<file path="src/rtl/weighted_rr_arbiter.sv">
// Four-requester weighted round-robin arbiter with a registered one-hot grant.
// Each owner keeps the grant for up to its weight in counted beats, then ownership rotates.
module weighted_rr_arbiter #(
    parameter int WEIGHT_W       = 3,
    parameter int DEFAULT_WEIGHT = 1
) (
    input  logic                clk,
    input  logic                rst,
    input  logic [3:0]          req,
    input  logic                beat,
    input  logic                cfg_we,
    input  logic [1:0]          cfg_idx,
    input  logic [WEIGHT_W-1:0] cfg_weight,
    output logic [3:0]          grant,
    output logic [1:0]          grant_id,
    output logic                busy,
    output logic                quota_end,
    output logic                dbg_state
);

    typedef enum logic {
        IDLE  = 1'b0,
        GRANT = 1'b1
    } state_e;

    state_e              state_q;
    logic [1:0]          owner_q;
    logic [1:0]          ptr_q;
    logic [WEIGHT_W-1:0] credit_q;
    logic [WEIGHT_W-1:0] weight_q [4];
    logic [3:0]          grant_q;
    logic                busy_q;

    logic [2:0]          idle_pick;
    logic [2:0]          rel_pick;
    logic                hit_d;
    logic [1:0]          owner_d;
    logic                counted;
    logic                release_grant;

    // Returns {hit, index} of the first set request at start, start+1, ... (mod 4).
    function automatic logic [2:0] find_first(input logic [3:0] r, input logic [1:0] start);
        logic [2:0] res;
        logic [1:0] idx;
        res = 3'b000;
        for (int i = 3; i >= 0; i--) begin
            idx = start + 2'(i);
            if (r[idx]) res = {1'b1, idx};
        end
        return res;
    endfunction

    function automatic logic [WEIGHT_W-1:0] eff_weight(input logic [WEIGHT_W-1:0] w);
        return (w == '0) ? WEIGHT_W'(1) : w;
    endfunction

    // Starting the release search at owner+1 visits the current owner last.
    always_comb begin
        idle_pick     = find_first(req, ptr_q);
        rel_pick      = find_first(req, owner_q + 2'd1);
        hit_d         = (state_q == IDLE) ? idle_pick[2]   : rel_pick[2];
        owner_d       = (state_q == IDLE) ? idle_pick[1:0] : rel_pick[1:0];
        counted       = (state_q == GRANT) && beat && req[owner_q];
        quota_end     = counted && (credit_q == WEIGHT_W'(1));
        release_grant = (state_q == GRANT) && (!req[owner_q] || quota_end);
    end

    always_ff @(posedge clk) begin
        if (rst) begin
            state_q  <= IDLE;
            owner_q  <= '0;
            ptr_q    <= '0;
            credit_q <= '0;
            grant_q  <= '0;
            busy_q   <= 1'b0;
            for (int i = 0; i < 4; i++) weight_q[i] <= WEIGHT_W'(DEFAULT_WEIGHT);
        end else begin
            // Credit loads below read weight_q before this write lands.
            if (cfg_we) weight_q[cfg_idx] <= cfg_weight;
            case (state_q)
                IDLE: begin
                    if (hit_d) begin
                        state_q  <= GRANT;
                        owner_q  <= owner_d;
                        grant_q  <= 4'b0001 << owner_d;
                        busy_q   <= 1'b1;
                        credit_q <= eff_weight(weight_q[owner_d]);
                    end
                end
                GRANT: begin
                    if (release_grant) begin
                        ptr_q <= owner_q + 2'd1;
                        if (hit_d) begin
                            owner_q  <= owner_d;
                            grant_q  <= 4'b0001 << owner_d;
                            credit_q <= eff_weight(weight_q[owner_d]);
                        end else begin
                            state_q  <= IDLE;
                            owner_q  <= '0;
                            grant_q  <= '0;
                            busy_q   <= 1'b0;
                            credit_q <= '0;
                        end
                    end else if (counted) begin
                        credit_q <= credit_q - WEIGHT_W'(1);
                    end
                end
                default: state_q <= IDLE;
            endcase
        end
    end

    assign grant     = grant_q;
    assign grant_id  = owner_q;
    assign busy      = busy_q;
    assign dbg_state = state_q;

endmodule

</file>
<file path="config.mk">
export PLATFORM = asap7
export DESIGN_NAME = weighted_rr_arbiter
export DESIGN_NICKNAME = d
export VERILOG_FILES = /design/src/rtl/weighted_rr_arbiter.sv
export SDC_FILE = /design/constraint.sdc
export NUM_CORES = 1
export LEC_CHECK = 0
export BUFFER_PORTS_ARGS = -buffer_cell BUFx3_ASAP7_75t_R
export CAP_MARGIN = 40
export CELL_PAD_IN_SITES_DETAIL_PLACEMENT = 0
export CELL_PAD_IN_SITES_GLOBAL_PLACEMENT = 2
export CORE_UTILIZATION = 30
export CORNER = TC
export DETAILED_ROUTE_END_ITERATION = 10
export PLACE_DENSITY_LB_ADDON = 0.1
export SYNTH_ARGS = -nofsm -noshare
export SYNTH_HDL_FRONTEND = slang
export SYNTH_SLANG_ARGS = --single-unit
</file>
<file path="constraint.sdc">
# times in ps, capacitances in fF
create_clock -name clk -period 600 [get_ports clk]
set_input_delay 90 -clock clk [delete_from_list [all_inputs] [get_ports clk]]
set_output_delay 90 -clock clk [all_outputs]
set_load 2 [all_outputs]
</file>
After elaboration in Yosys (flattened, before gate mapping)
Memories as Yosys holds them, arrays and structs flattened.
Cells that the tools add are included.
Storage, ports and cells
  register bits after elaboration: 13
  memory bits (writable): 12
  bits of input ports: 13
  output and inout bits: 9
  logic and storage cells: 100
  memories: 1
Memories
  weight_q: words 4, width 3, read ports 1, clocked after memory_dff 0, wr ports 4, line 30  | logic [WEIGHT_W-1:0] weight_q [4];
Cells by class
  $add $sub $neg: 8
  order comparisons: 9
  equality and inequality tests: 5
  shifts and indexed selects: 1
  multiplexer cells: 57
  bitwise gates (word level): 1
  reductions and logical operators: 12
Operator list (count)
  $mux W3: 14
  $lt A2 B3 Y1 const B: 9
  $mux W1: 21
  $bmux W1 S2: 9
  $mux W4: 3
  $mux W2: 5
  $add A2 B2 Y2 const B: 4
  $pmux W4 S2: 1
  $add A2 B1 Y2 const B: 3
  $pmux W3 S2: 1
  $reduce_and A2 Y1: 3
  $logic_and A1 B1 Y1: 4
  $ne A2 B2 Y1 const B: 2
  $pmux W1 S2: 2
  $pmux W2 S2: 1
  $shl A1 B2 Y4 const A: 1
  $eq A3 B1 Y1 const B: 1
  $logic_not A3 Y1: 1
  $ne A3 B1 Y1 const B: 1
  $reduce_and A3 Y1: 1
  $reduce_or A3 Y1: 1
  $sub A3 B1 Y3 const B: 1
  $ne A2 B1 Y1 const B: 1
  $logic_not A1 Y1: 1
  2 further kinds: 2

Depth between registers and ports, before layout
Gate-level depths: netlist of the first run.
An unclocked memory read counts as a cell.
  depth in word-level cells: 15
  depth in mapped cells: 10
  mapped depth without buffers: 8

Worst setup path after synthesis of the first run
Ideal clock, no wire load.
  path kind: input -> register
  start: in req[0]
  end: reg credit_q[2]
  library setup time: 20.1 ps
  arrival time: 323.6 ps
  data required time: 579.9 ps
  setup slack: 256.2 ps
  stages on the path: 9
  path buffers: 1
  cell sequence: BUFx3 AND2x2 AO21x1 AO22x2 AOI22x1 OA21x2 AO22x2 AO221x1 AND3x2
On the way
  word-level cells in the longest chain between the ends: 13
  elaborated cells between the ends (all ways): 43
  classes of those cells: eq/ne (2); mux (33); reduce/logical (7); memory (1)
Ends and longest elaborated chain
  from (decl): line 9  | input logic [3:0] req,
  $bmux W1 S2: line 48  | if (r[idx]) res = {1'b1, idx};
  $mux W1 (implied by the code): line 48
  $mux W3 (4 in a row): line 48
  $mux W2: line 62  | owner_d = (state_q == IDLE) ? idle_pick[1:0] : rel_pick[1:0];
  $mem_v2 Z4 W3
  $logic_not A3 Y1: line 54  | return (w == '0) ? WEIGHT_W'(1) : w;
  $mux W3: line 54
  $mux W3: line 93  | if (hit_d) begin
  $mux W3: line 91  | if (release_grant) begin
  $pmux W3 S2: line 80  | case (state_q)
  to (signal assigned): line 87  | credit_q <= eff_weight(weight_q[owner_d]);
  to (signal assigned): line 96  | credit_q <= eff_weight(weight_q[owner_d]);
  to (signal assigned): line 105  | credit_q <= credit_q - WEIGHT_W'(1);
  to (decl): line 29  | logic [WEIGHT_W-1:0] credit_q;
Parallel ways exist; a longest one is shown, timed or not. The select of a mux whose other input is x is not followed.
A chain may end at the register's enable or synchronous reset.

Worst setup path in the final report of the first run
  start: reg owner_q[1], in the netlist grant_id[1]
  end: out quota_end
On the way
  word-level cells in the longest chain between the ends: 4
Ends and longest elaborated chain
  from (decl): line 27  | logic [1:0] owner_q;
  from (signal assigned): line 84  | owner_q <= owner_d;
  from (signal assigned): line 94  | owner_q <= owner_d;
  $bmux W1 S2: line 63  | counted = (state_q == GRANT) && beat && req[owner_q];
  $mux W1 (implied by the code): line 63
  $logic_and A1 B1 Y1: line 63
  $logic_and A1 B1 Y1: line 64  | quota_end = counted && (credit_q == WEIGHT_W'(1));
  to (decl): line 17  | output logic quota_end,
Every way passes these cells. The select of a mux whose other input is x is not followed.

==> results.tsv, run 1 <==
stage	metric	value	unit
clock_network	CTS tree	done	
cells_and_area	multi-input logic area	12.76	um^2
cells_and_area	area growth from synthesis to layout	15.23	%
floorplanning	I/O pin count	22	
yosys	area share of the largest cell type after synthesis	32.40	%
detailed_routing	routed length on M2	206	um
detailed_routing	M4 wire length	26	um
clock_network	Skew-Pair Late Insertion Delay	54	ps
clock_network	htree depth	1	
yosys	largest cells by area after synthesis	DFFHQNx1 32%, INVx1 6.2%, AO21x1 5.8%	
cells_and_area	Reg area	7.290	um^2
worst_setup_path	reg-to-reg startpoint	grant_id[1]	
power	P per Cell Area	6177	mW/mm^2
worst_setup_path	worst-path fanout max	11	
yosys	sequential fraction of the synthesis area	32.40	%
floorplanning	Die W	10.66	um
worst_setup_path	CP endpoint kind	output pin	
floorplanning	Vert. Die Dim	10.66	um
floorplanning	die area	113.6	um^2
cells_and_area	final net count	221	
power	Seq pwr share	39.9	%
sta	Worst Tran Pin Value	109.6	ps
detailed_routing	WL/cell	1.677	um
clock_network	# hold bufs at CTS	0	
cells_and_area	fillers	360	
floorplanning	Initial Util	31.30	%
clock_network	Clock transition at path regs	49	ps
floorplanning	Site Rows	31	
worst_setup_path	WP data arrival	299	ps
yosys	xor/xnor share of the synthesized area	2.139	%
sta	Worst Skew	6.692	ps
outcome	status	complete, no violations	
global_route	largest net degree at the start of global routing	16	
power	Sw Pwr	51.08	uW
yosys	Synth cell types	33	
power	Sw Share	31.90	%
detailed_routing	detailed-route via count	1669	
worst_setup_path	Setup CP Type	register to output pin	
detailed_routing	Post-Route WL	451	um
detailed_routing	Vias/cell	6.204	
sta	Slew Viols, Final	0	
power	Clk pwr share	23.9	%
yosys	fraction of the mapped netlist area in compound gates	27.80	%
cells_and_area	# diodes	0	
min_path	min-delay worst type	input pin to register	
global_route	Overflow after GRT	0	
worst_setup_path	Reg2Reg Depth	8	
yosys	cell area after synthesis	22.50	um^2
clock_network	Max Root-Sink Buffers	2	
run	Max-Cap Viols	0	
cells_and_area	layout cell share with drive strength beyond 1	32.85	%
yosys	adder-cell share of the synthesized area	0.5833	%
yosys	post-synthesis simple-gate area fraction	26.18	%
detailed_routing	drt first pass iters	3	
worst_setup_path	CP Launch Type	register	
clock_network	postcts setup bufs	0	
worst_setup_path	worst setup path end	quota_end	
power	Total Power	160.1	uW
power	Leakage	21.16	nW
worst_setup_path	Crit Reg-Reg Endpoint	credit_q[2]	
cells_and_area	most common cell after layout, fill and taps aside	INVx1	
yosys	Syn. warnings	1	
sta	period utilisation layout	64.84	%
power	Max rail drop VDD	1.391	mV
yosys	mean post-synth cell area	0.1178	um^2
yosys	Gate Count Post-Synth	191	
global_route	vias in the first global route	1609	
detailed_routing	DRC viols	0	
worst_setup_path	highest-delay cell along the critical path	DFFHQNx1	
clock_network	Root Driver	BUFx2	
placed_design	placer congestion estimate	0.5268	
power	internal cell power	109.0	uW
sta	Final setup viols	0	
worst_setup_path	crit path launch	grant_id[1]	
power	combinational power share	36.3	%
yosys	main combinational cell family by area after synthesis	compound AO/OA/AOI/OAI gates	
sta	Slew headroom	65.76	%
cells_and_area	highest-count cells in the layout ignoring fill and taps	32 x INVx1, 25 x DFFHQNx1, 21 x BUFx3	
worst_setup_path	minimum setup slack among reg-to-reg paths	244	ps
worst_setup_path	CP peak stage delay	96	ps
placed_design	number of I/O port buffers	21	
global_route	GRT Util Overall	5.080	%
global_route	first-pass GRT wire length	745	um
detailed_routing	DRT antenna net count	0	
sta	FMAX	2.570	GHz
sta	setup TNS	0	ps
sta	RSZ-0062 raised after global routing	false	
placed_design	HPWL Detailed	340.9	um
yosys	area leader, netlist	DFFHQNx1	
clock_network	CTS resizes	0	
worst_setup_path	CP Data Required Time	510	ps
floorplanning	Core ar.	71.86	um^2
sta	post-layout minimum cycle time	389.0	ps
yosys	Seq cells post-synth	25	
clock_network	TritonCTS buffer count	3	
clock_network	total clock sinks	25	
detailed_routing	Iter 0 DRT Violations	35	
worst_setup_path	CP Cell Sequence	NAND2x1 -> OA21x2 -> AO21x1 -> NOR2x1 -> AND2x2 -> BUFx3	
yosys	syn nets	204	
detailed_routing	M3 WL	200	um
sta	Hold Fails Final Rpt	0	
[state kept, by name, summed over array words and instances (netlist names)]
signal,count
grant_id,2
credit_q,3
ptr_q,2
busy,1
grant,4
weight_q,12
dbg_state,1
[cell usage after synthesis, drive strengths merged]
cell / number
AO32: 1
OA211: 8
OR4: 2
AO221: 3
NAND2: 16
AO22: 4
XNOR2: 3
NOR3: 1
MAJ: 1
AOI22: 2
AND2: 8
DFFHQN: 25
OA21: 12
BUF: 9
OR2: 2
OR3: 15
AO21: 15
OAI21: 2
AND3: 10
AOI21: 4
OA22: 1
AND4: 5
INV: 34
NOR2: 4
AOI211: 3
OR5: 1
[worst max-delay path: cells and delay by family, from the launching register on]
kind | cells | cell delay (ps)
flip-flops | 1 | 96
buffers and inverters | 1 | 19
AND/OR/NAND/NOR | 3 | 75
AO/OA/AOI/OAI | 2 | 55
[per-layer routing]
layer / vias to the layer above / GRT usage (%) / part of all wire [%]
M1: 686 / - / -
M2: 891 / 12.03 / 46
M3: 76 / 9.497 / 44
M4: 16 / 1.370 / 5.8
M5: 0 / 1.913 / 3.8
M6: 0 / 0 / 0
M7: - / 0 / 0
[how the worst min path moves through the flow]
stage                  startpoint              to  slack (ps)  depth (start not counted)
floorplan                grant[3]        grant[3]          56                          1
global placement         grant[3]        grant[3]          59                          1
detailed placement       grant[3]        grant[3]          59                          1
CTS                 cfg_weight[1]  weight_q[1][1]          50                          2
global route        cfg_weight[1]  weight_q[0][1]          47                          2
finish              cfg_weight[2]  weight_q[2][2]          50                          2
[cell type report]
type | count | share of cell area (%)
clock buffer | 4 | 2.531
inverter | 34 | 6.074
multi-input combinational | 123 | 49.21
sequential | 25 | 28.12
tap | 62 | 6.974
timing repair buffer | 21 | 7.087
[kinds of logic (layout without fill, tap and decap cells)]
| logic type | count (synthesis) | after routing |
|---|---|---|
| compound gates | 55 | 55 |
| xor+xnor | 3 | 3 |
| fa+ha+maj | 1 | 1 |
| buf+inv | 43 | 59 |
| flops | 25 | 25 |
| simple gates | 64 | 64 |
[through the flow]
| stage | area (um^2) | utilization, % | cells | worst slack (ps) | hold slack, ps |
|---|---|---|---|---|---|
| floorplan | 22.50 | - | 191 | 256.2 | 56.48 |
| global placement | 25.27 | 35.16 | 265 | 238.5 | 59.17 |
| detailed placement | 25.27 | 35.16 | 265 | 234.7 | 59.43 |
| CTS | 25.92 | 36.07 | 269 | 209.6 | 49.79 |
| global route | 25.92 | 36.07 | 269 | 196.9 | 47.41 |
| finish | 25.92 | 36.07 | 269 | 211.0 | 50.39 |
[power by group through the flow]
stage / combinational (mW) / clock [mW] / sequential, mW
2_1_floorplan: 0.0525 / 0 / 0.0639
3_3_place_gp: 0.0580 / 0 / 0.0661
3_5_place_dp: 0.0581 / 0 / 0.0661
4_1_cts: 0.0583 / 0.0389 / 0.0639
5_1_grt: 0.0610 / 0.0403 / 0.0644
6_report: 0.0581 / 0.0382 / 0.0639
Note: power is estimated with default switching activity, not from simulation.
==> run 2: changes to the inputs <==
- clock period: 600 -> 357 ps (I/O delays scaled with it)
==> results.tsv, run 2 (same netlist as run 1, synthesis figures left out) <==
stage	metric	value	unit	change
outcome	status	complete, no violations		unchanged
cells_and_area	non-filler instance count after layout	273		was 269
worst_setup_path	WP data arrival	289	ps	was 299 ps
floorplanning	Site Rows	31		unchanged
cells_and_area	fillers	389		was 360
sta	period utilisation layout	95.90	%	
power	P per Cell Area	9841	mW/mm^2	was 6177 mW/mm^2
global_route	GRT M2 Usage	12.01	%	was 12.03%
global_route	GRT Util Overall	5.107	%	was 5.080%
power	Max rail drop VDD	2.023	mV	was 1.391 mV
sta	post-layout minimum cycle time	342.4	ps	
worst_setup_path	worst-path fanout max	5		was 11
sta	FMAX	2.921	GHz	
worst_setup_path	Setup CP Type	register to output pin		unchanged
min_path	min-delay worst type	input pin to register		unchanged
cells_and_area	layout cell share with drive strength beyond 1	34.60	%	was 32.85%
floorplanning	Vert. Die Dim	10.66	um	unchanged
clock_network	CTS tree	done		unchanged
worst_setup_path	WP buf/inv	2		was 1
worst_setup_path	CP endpoint kind	output pin		unchanged
placed_design	DP Area	25.41	um^2	was 25.27 um^2
detailed_routing	WL/cell	1.667	um	was 1.677 um
worst_setup_path	CP peak stage delay	76	ps	was 96 ps
sta	Worst Tran Pin Value	109.0	ps	was 109.6 ps
detailed_routing	DRT antenna net count	0		unchanged
detailed_routing	Vias/cell	6.183		was 6.204
cells_and_area	post-route cell area	26.11	um^2	was 25.92 um^2
detailed_routing	detailed-route via count	1688		was 1669
cells_and_area	final net count	225		was 221
sta	Final setup viols	0		unchanged
detailed_routing	Post-Route WL	455	um	was 451 um
global_route	global-route M3 utilization	9.747	%	was 9.497%
sta	Fin Hold WS	15.60	ps	was 50.39 ps
floorplanning	Die W	10.66	um	unchanged
power	Leakage	21.47	nW	was 21.16 nW
clock_network	Skew-Pair Late Insertion Delay	52	ps	was 54 ps
clock_network	htree depth	1		unchanged
clock_network	total clock sinks	25		unchanged
cells_and_area	# diodes	0		unchanged
detailed_routing	DRC viols	0		unchanged
clock_network	TritonCTS buffer count	3		unchanged
sta	Worst Skew	5.088	ps	was 6.692 ps
global_route	Overflow after GRT	0		unchanged
placed_design	Inst Count DP	266		was 265
clock_network	Root Driver	BUFx2		unchanged
sta	Slew headroom	65.93	%	was 65.76%
cells_and_area	area growth from synthesis to layout	16.07	%	was 15.23%
placed_design	HPWL Detailed	336.6	um	was 340.9 um
global_route	first-pass GRT wire length	735	um	was 745 um
global_route	Most Crowded Layer GR	M2		unchanged
sta	final worst setup slack	14.64	ps	was 211.0 ps
placed_design	number of I/O port buffers	21		unchanged
cells_and_area	most common cell after layout, fill and taps aside	INVx1		unchanged
floorplanning	Core ar.	71.86	um^2	unchanged
detailed_routing	Iter 0 DRT Violations	35		unchanged
sta	Slew Viols, Final	0		unchanged
cells_and_area	max reg flops	12		unchanged
worst_setup_path	highest-delay cell along the critical path	DFFHQNx2		was DFFHQNx1
clock_network	# hold bufs at CTS	0		unchanged
worst_setup_path	delay-heaviest family, CP	flip-flops		unchanged
placed_design	dpl ws	17.09	ps	was 234.7 ps
global_route	largest net degree at the start of global routing	16		unchanged
cells_and_area	largest register by flop count	weight_q		unchanged
run	Max-Cap Viols	0		unchanged
worst_setup_path	CP Cell Sequence	BUFx6f -> NAND2x1 -> OA211x2 -> AO21x1 -> NOR2x1 -> AND2x2 -> BUFx3		was NAND2x1 -> OA21x2 -> AO21x1 -> NOR2x1 -> AND2x2 -> BUFx3
cells_and_area	Final Core Density	36.34	%	was 36.07%
sta	RSZ-0062 raised after global routing	false		unchanged
detailed_routing	drt first pass iters	4		was 3
sta	setup TNS	0	ps	unchanged
clock_network	Clock transition at path regs	47	ps	was 49 ps
floorplanning	Initial Util	31.30	%	unchanged
placed_design	placer congestion estimate	0.5008		was 0.5268
global_route	vias in the first global route	1593		was 1609
worst_setup_path	CP Data Required Time	303	ps	was 510 ps
cells_and_area	highest-count cells in the layout ignoring fill and taps	32 x INVx1, 24 x DFFHQNx1, 24 x BUFx3		was 32 x INVx1, 25 x DFFHQNx1, 21 x BUFx3
floorplanning	die area	113.6	um^2	unchanged
power	Total Power	257.0	uW	was 160.1 uW
worst_setup_path	CP Launch Type	register		unchanged
clock_network	Max Root-Sink Buffers	2		unchanged
sta	Hold Fails Final Rpt	0		unchanged
floorplanning	I/O pin count	22		unchanged
global_route	grt M4 use	1.515	%	was 1.370%
## run 2: cell type report
class	count	area [um^2]	area share, %
multi-input combinational	123	12.76	48.86
inverter	34	1.575	6.030
tap	62	1.808	6.924
timing repair buffer	25	2.245	8.599
clock buffer	4	0.4228	1.619
sequential	25	7.305	27.97
## run 2: what timing repair did
action                     in CTS  in global routing
setup endpoints to repair       1                  1
setup buffers                   0                  3
resized for setup               1                  0
## run 2: per-layer routing
| layer | vias to the layer above | wire (um) | share of wire, % |
|---|---|---|---|
| M7 | - | 0 | 0 |
| M6 | 0 | 0 | 0 |
| M5 | 0 | 14 | 3.1 |
| M4 | 15 | 31 | 6.8 |
| M3 | 80 | 206 | 45 |
| M2 | 899 | 202 | 44 |
| M1 | 694 | - | - |
## run 2: final timing paths
kind | cells after the start | slack (ps) | to | from
worst max-delay path | 7 | 15 | quota_end | grant_id[1]
worst min-delay path | 2 | 16 | weight_q[2][2] | cfg_weight[2]
worst max register to register | 8 | 17 | credit_q[1] | grant_id[0]
worst min register to register | 1 | 59 | grant[3] | grant[3]
## run 2: worst register-to-register path: cells and delay by family, from the launching register on
kind | cells | stage delay [ps]
compound gates | 5 | 159
flops | 1 | 89
simple gates | 2 | 64
buf+inv | 1 | 19
## run 2: power breakdown
part | leakage, nW | internal, mW | switching [mW] | total (mW)
sequential | 5.63 | 0.0961 | 0.0101 | 0.106
clock | 0.512 | 0.0205 | 0.0271 | 0.0476
combinational | 15.3 | 0.0543 | 0.0489 | 0.103
total | 21.5 | 0.171 | 0.0860 | 0.257
==> run 3: changes to the inputs <==
- clock period: 357 -> 297 ps (I/O delays scaled with it)
==> results.tsv, run 3 (same netlist as run 1, synthesis figures left out) <==
stage	metric	value	unit	change
outcome	status	finished with violations		was complete, no violations
outcome	failing checks	negative setup slack		
worst_setup_path	crit path launch	grant_id[1]		unchanged
global_route	GRT Util Overall	5.239	%	was 5.107%
clock_network	Skew-Pair Late Insertion Delay	51	ps	was 52 ps
placed_design	HPWL Detailed	365.6	um	was 336.6 um
run	Max-Cap Viols	0		unchanged
cells_and_area	area growth from synthesis to layout	29.94	%	was 16.07%
placed_design	number of I/O port buffers	21		unchanged
global_route	Overflow after GRT	0		unchanged
worst_setup_path	reg-to-reg startpoint	grant_id[1]		was grant_id[0]
detailed_routing	DRC viols	0		unchanged
clock_network	CTS tree	done		unchanged
sta	final worst setup slack	-24.13	ps	was 14.64 ps
power	Leakage	26.05	nW	was 21.47 nW
cells_and_area	largest register by flop count	weight_q		unchanged
power	Max rail drop VDD	2.817	mV	was 2.023 mV
detailed_routing	Vias/cell	5.861		was 6.183
worst_setup_path	worst-path fanout max	7		was 5
global_route	vias in the first global route	1648		was 1593
floorplanning	Vert. Die Dim	10.66	um	unchanged
sta	FMAX	3.114	GHz	
sta	setup TNS	-118.4	ps	was 0 ps
worst_setup_path	Setup CP Type	register to register		was register to output pin
worst_setup_path	WP data arrival	362	ps	was 289 ps
floorplanning	Core ar.	71.86	um^2	unchanged
floorplanning	die area	113.6	um^2	unchanged
floorplanning	Site Rows	31		unchanged
clock_network	htree depth	1		unchanged
worst_setup_path	CP endpoint kind	register		was output pin
detailed_routing	Post-Route WL	472	um	was 455 um
clock_network	total clock sinks	25		unchanged
cells_and_area	most common cell after layout, fill and taps aside	BUFx3		was INVx1
clock_network	TritonCTS buffer count	3		unchanged
worst_setup_path	Reg2Reg Depth	8		unchanged
sta	period utilisation layout	108.1	%	
detailed_routing	Iter 0 DRT Violations	26		was 35
sta	Worst Tran Pin Value	53.34	ps	was 109.0 ps
detailed_routing	detailed-route via count	1770		was 1688
sta	Final setup viols	8		was 0
clock_network	Max Root-Sink Buffers	2		unchanged
placed_design	placer congestion estimate	0.4964		was 0.5008
global_route	first-pass GRT wire length	760	um	was 735 um
global_route	largest net degree at the start of global routing	15		was 16
worst_setup_path	minimum setup slack among reg-to-reg paths	-24	ps	was 17 ps
detailed_routing	drt first pass iters	4		unchanged
detailed_routing	DRT antenna net count	0		unchanged
power	Total Power	342.5	uW	was 257.0 uW
sta	Hold Fails Final Rpt	0		unchanged
sta	Slew Viols, Final	0		unchanged
cells_and_area	final net count	254		was 225
worst_setup_path	worst setup path end	credit_q[2]		was quota_end
floorplanning	I/O pin count	22		unchanged
worst_setup_path	CP Launch Type	register		unchanged
floorplanning	Initial Util	31.30	%	unchanged
sta	RSZ-0062 raised after global routing	true		was false
sta	Slew headroom	83.33	%	was 65.93%
power	P per Cell Area	11720	mW/mm^2	was 9841 mW/mm^2
clock_network	# hold bufs at CTS	0		unchanged
worst_setup_path	CP Data Required Time	338	ps	was 303 ps
worst_setup_path	Crit Reg-Reg Endpoint	credit_q[2]		was credit_q[1]
clock_network	Root Driver	BUFx2		unchanged
cells_and_area	# diodes	0		unchanged
cells_and_area	fillers	394		was 389
sta	Worst Skew	5.092	ps	was 5.088 ps
detailed_routing	WL/cell	1.563	um	was 1.667 um
min_path	min-delay worst type	input pin to register		unchanged
cells_and_area	layout cell share with drive strength beyond 1	44.58	%	was 34.60%
clock_network	Clock transition at path regs	46	ps	was 47 ps
cells_and_area	highest-count cells in the layout ignoring fill and taps	45 x BUFx3, 31 x INVx1, 24 x DFFHQNx1		was 32 x INVx1, 24 x DFFHQNx1, 24 x BUFx3
placed_design	Inst Count DP	291		was 266
cells_and_area	max reg flops	12		unchanged
sta	post-layout minimum cycle time	321.1	ps	
cells_and_area	non-filler instance count after layout	302		was 273
floorplanning	Die W	10.66	um	unchanged
run 3: worst min-delay path by stage:
| stage | slack [ps] | endpoint | startpoint | cells past startpoint |
|---|---|---|---|---|
| final | 7 | weight_q[1][2] | cfg_weight[2] | 2 |
| after detailed placement | 58 | grant[3] | grant[3] | 1 |
| after global routing | 2 | weight_q[2][2] | cfg_weight[2] | 2 |
| after CTS | 6 | weight_q[2][2] | cfg_weight[2] | 2 |
| after global placement | 59 | grant[3] | grant[3] | 1 |
| after floorplan | 53 | weight_q[0][1] | cfg_weight[1] | 1 |
run 3: per-layer routing:
layer | up-vias | routed length (um) | track usage [%]
M2 | 932 | 210 | 12.82
M1 | 752 | - | -
M6 | 0 | 0 | 0
M7 | - | 0 | 0
M3 | 71 | 216 | 9.664
M4 | 15 | 32 | 1.695
M5 | 0 | 13 | 1.388
run 3: metrics by stage:
step | cell area [um^2] | setup slack, ps | hold WS [ps] | utilization (%)
global route | 29.23 | -35.64 | 1.931 | 40.68
CTS | 28.93 | -22.79 | 5.679 | 40.25
detailed placement | 27.73 | -17.82 | 58.10 | 38.59
global placement | 27.73 | -16.36 | 58.82 | 38.59
floorplan | 22.51 | -15.46 | 52.75 | -
finish | 29.23 | -24.13 | 7.097 | 40.68
run 3: critical path: stages, from the launching register on:
cell      delay, ps
DFFHQNx1         72
BUFx3            31
OA211x2          37
OR4x1            36
OA22x2           37
AOI21x1          17
AO22x2           27
AO221x1          25
AND3x2           27
run 3: area by class of cell:
type / count / area (um^2) / area share [%]
multi-input cells: 123 / 12.86 / 43.99
flip-flops and latches: 25 / 7.305 / 24.99
repair buffers: 54 / 5.249 / 17.96
well taps: 62 / 1.808 / 6.185
inverters: 34 / 1.589 / 5.436
clock buffers: 4 / 0.4228 / 1.446
run 3: timing repair:
item                       4_1_cts  5_1_grt
setup buffers                    6        3
resized for setup                8        4
pin swaps                       10       10
setup endpoints to repair        8        9
cloned                           0        0
run 3: where the power goes:
group          total, mW  internal (mW)  switching (mW)
clock network     0.0563         0.0246          0.0317
registers          0.124          0.116         0.00881
logic              0.162         0.0930          0.0688
total              0.343          0.233           0.109
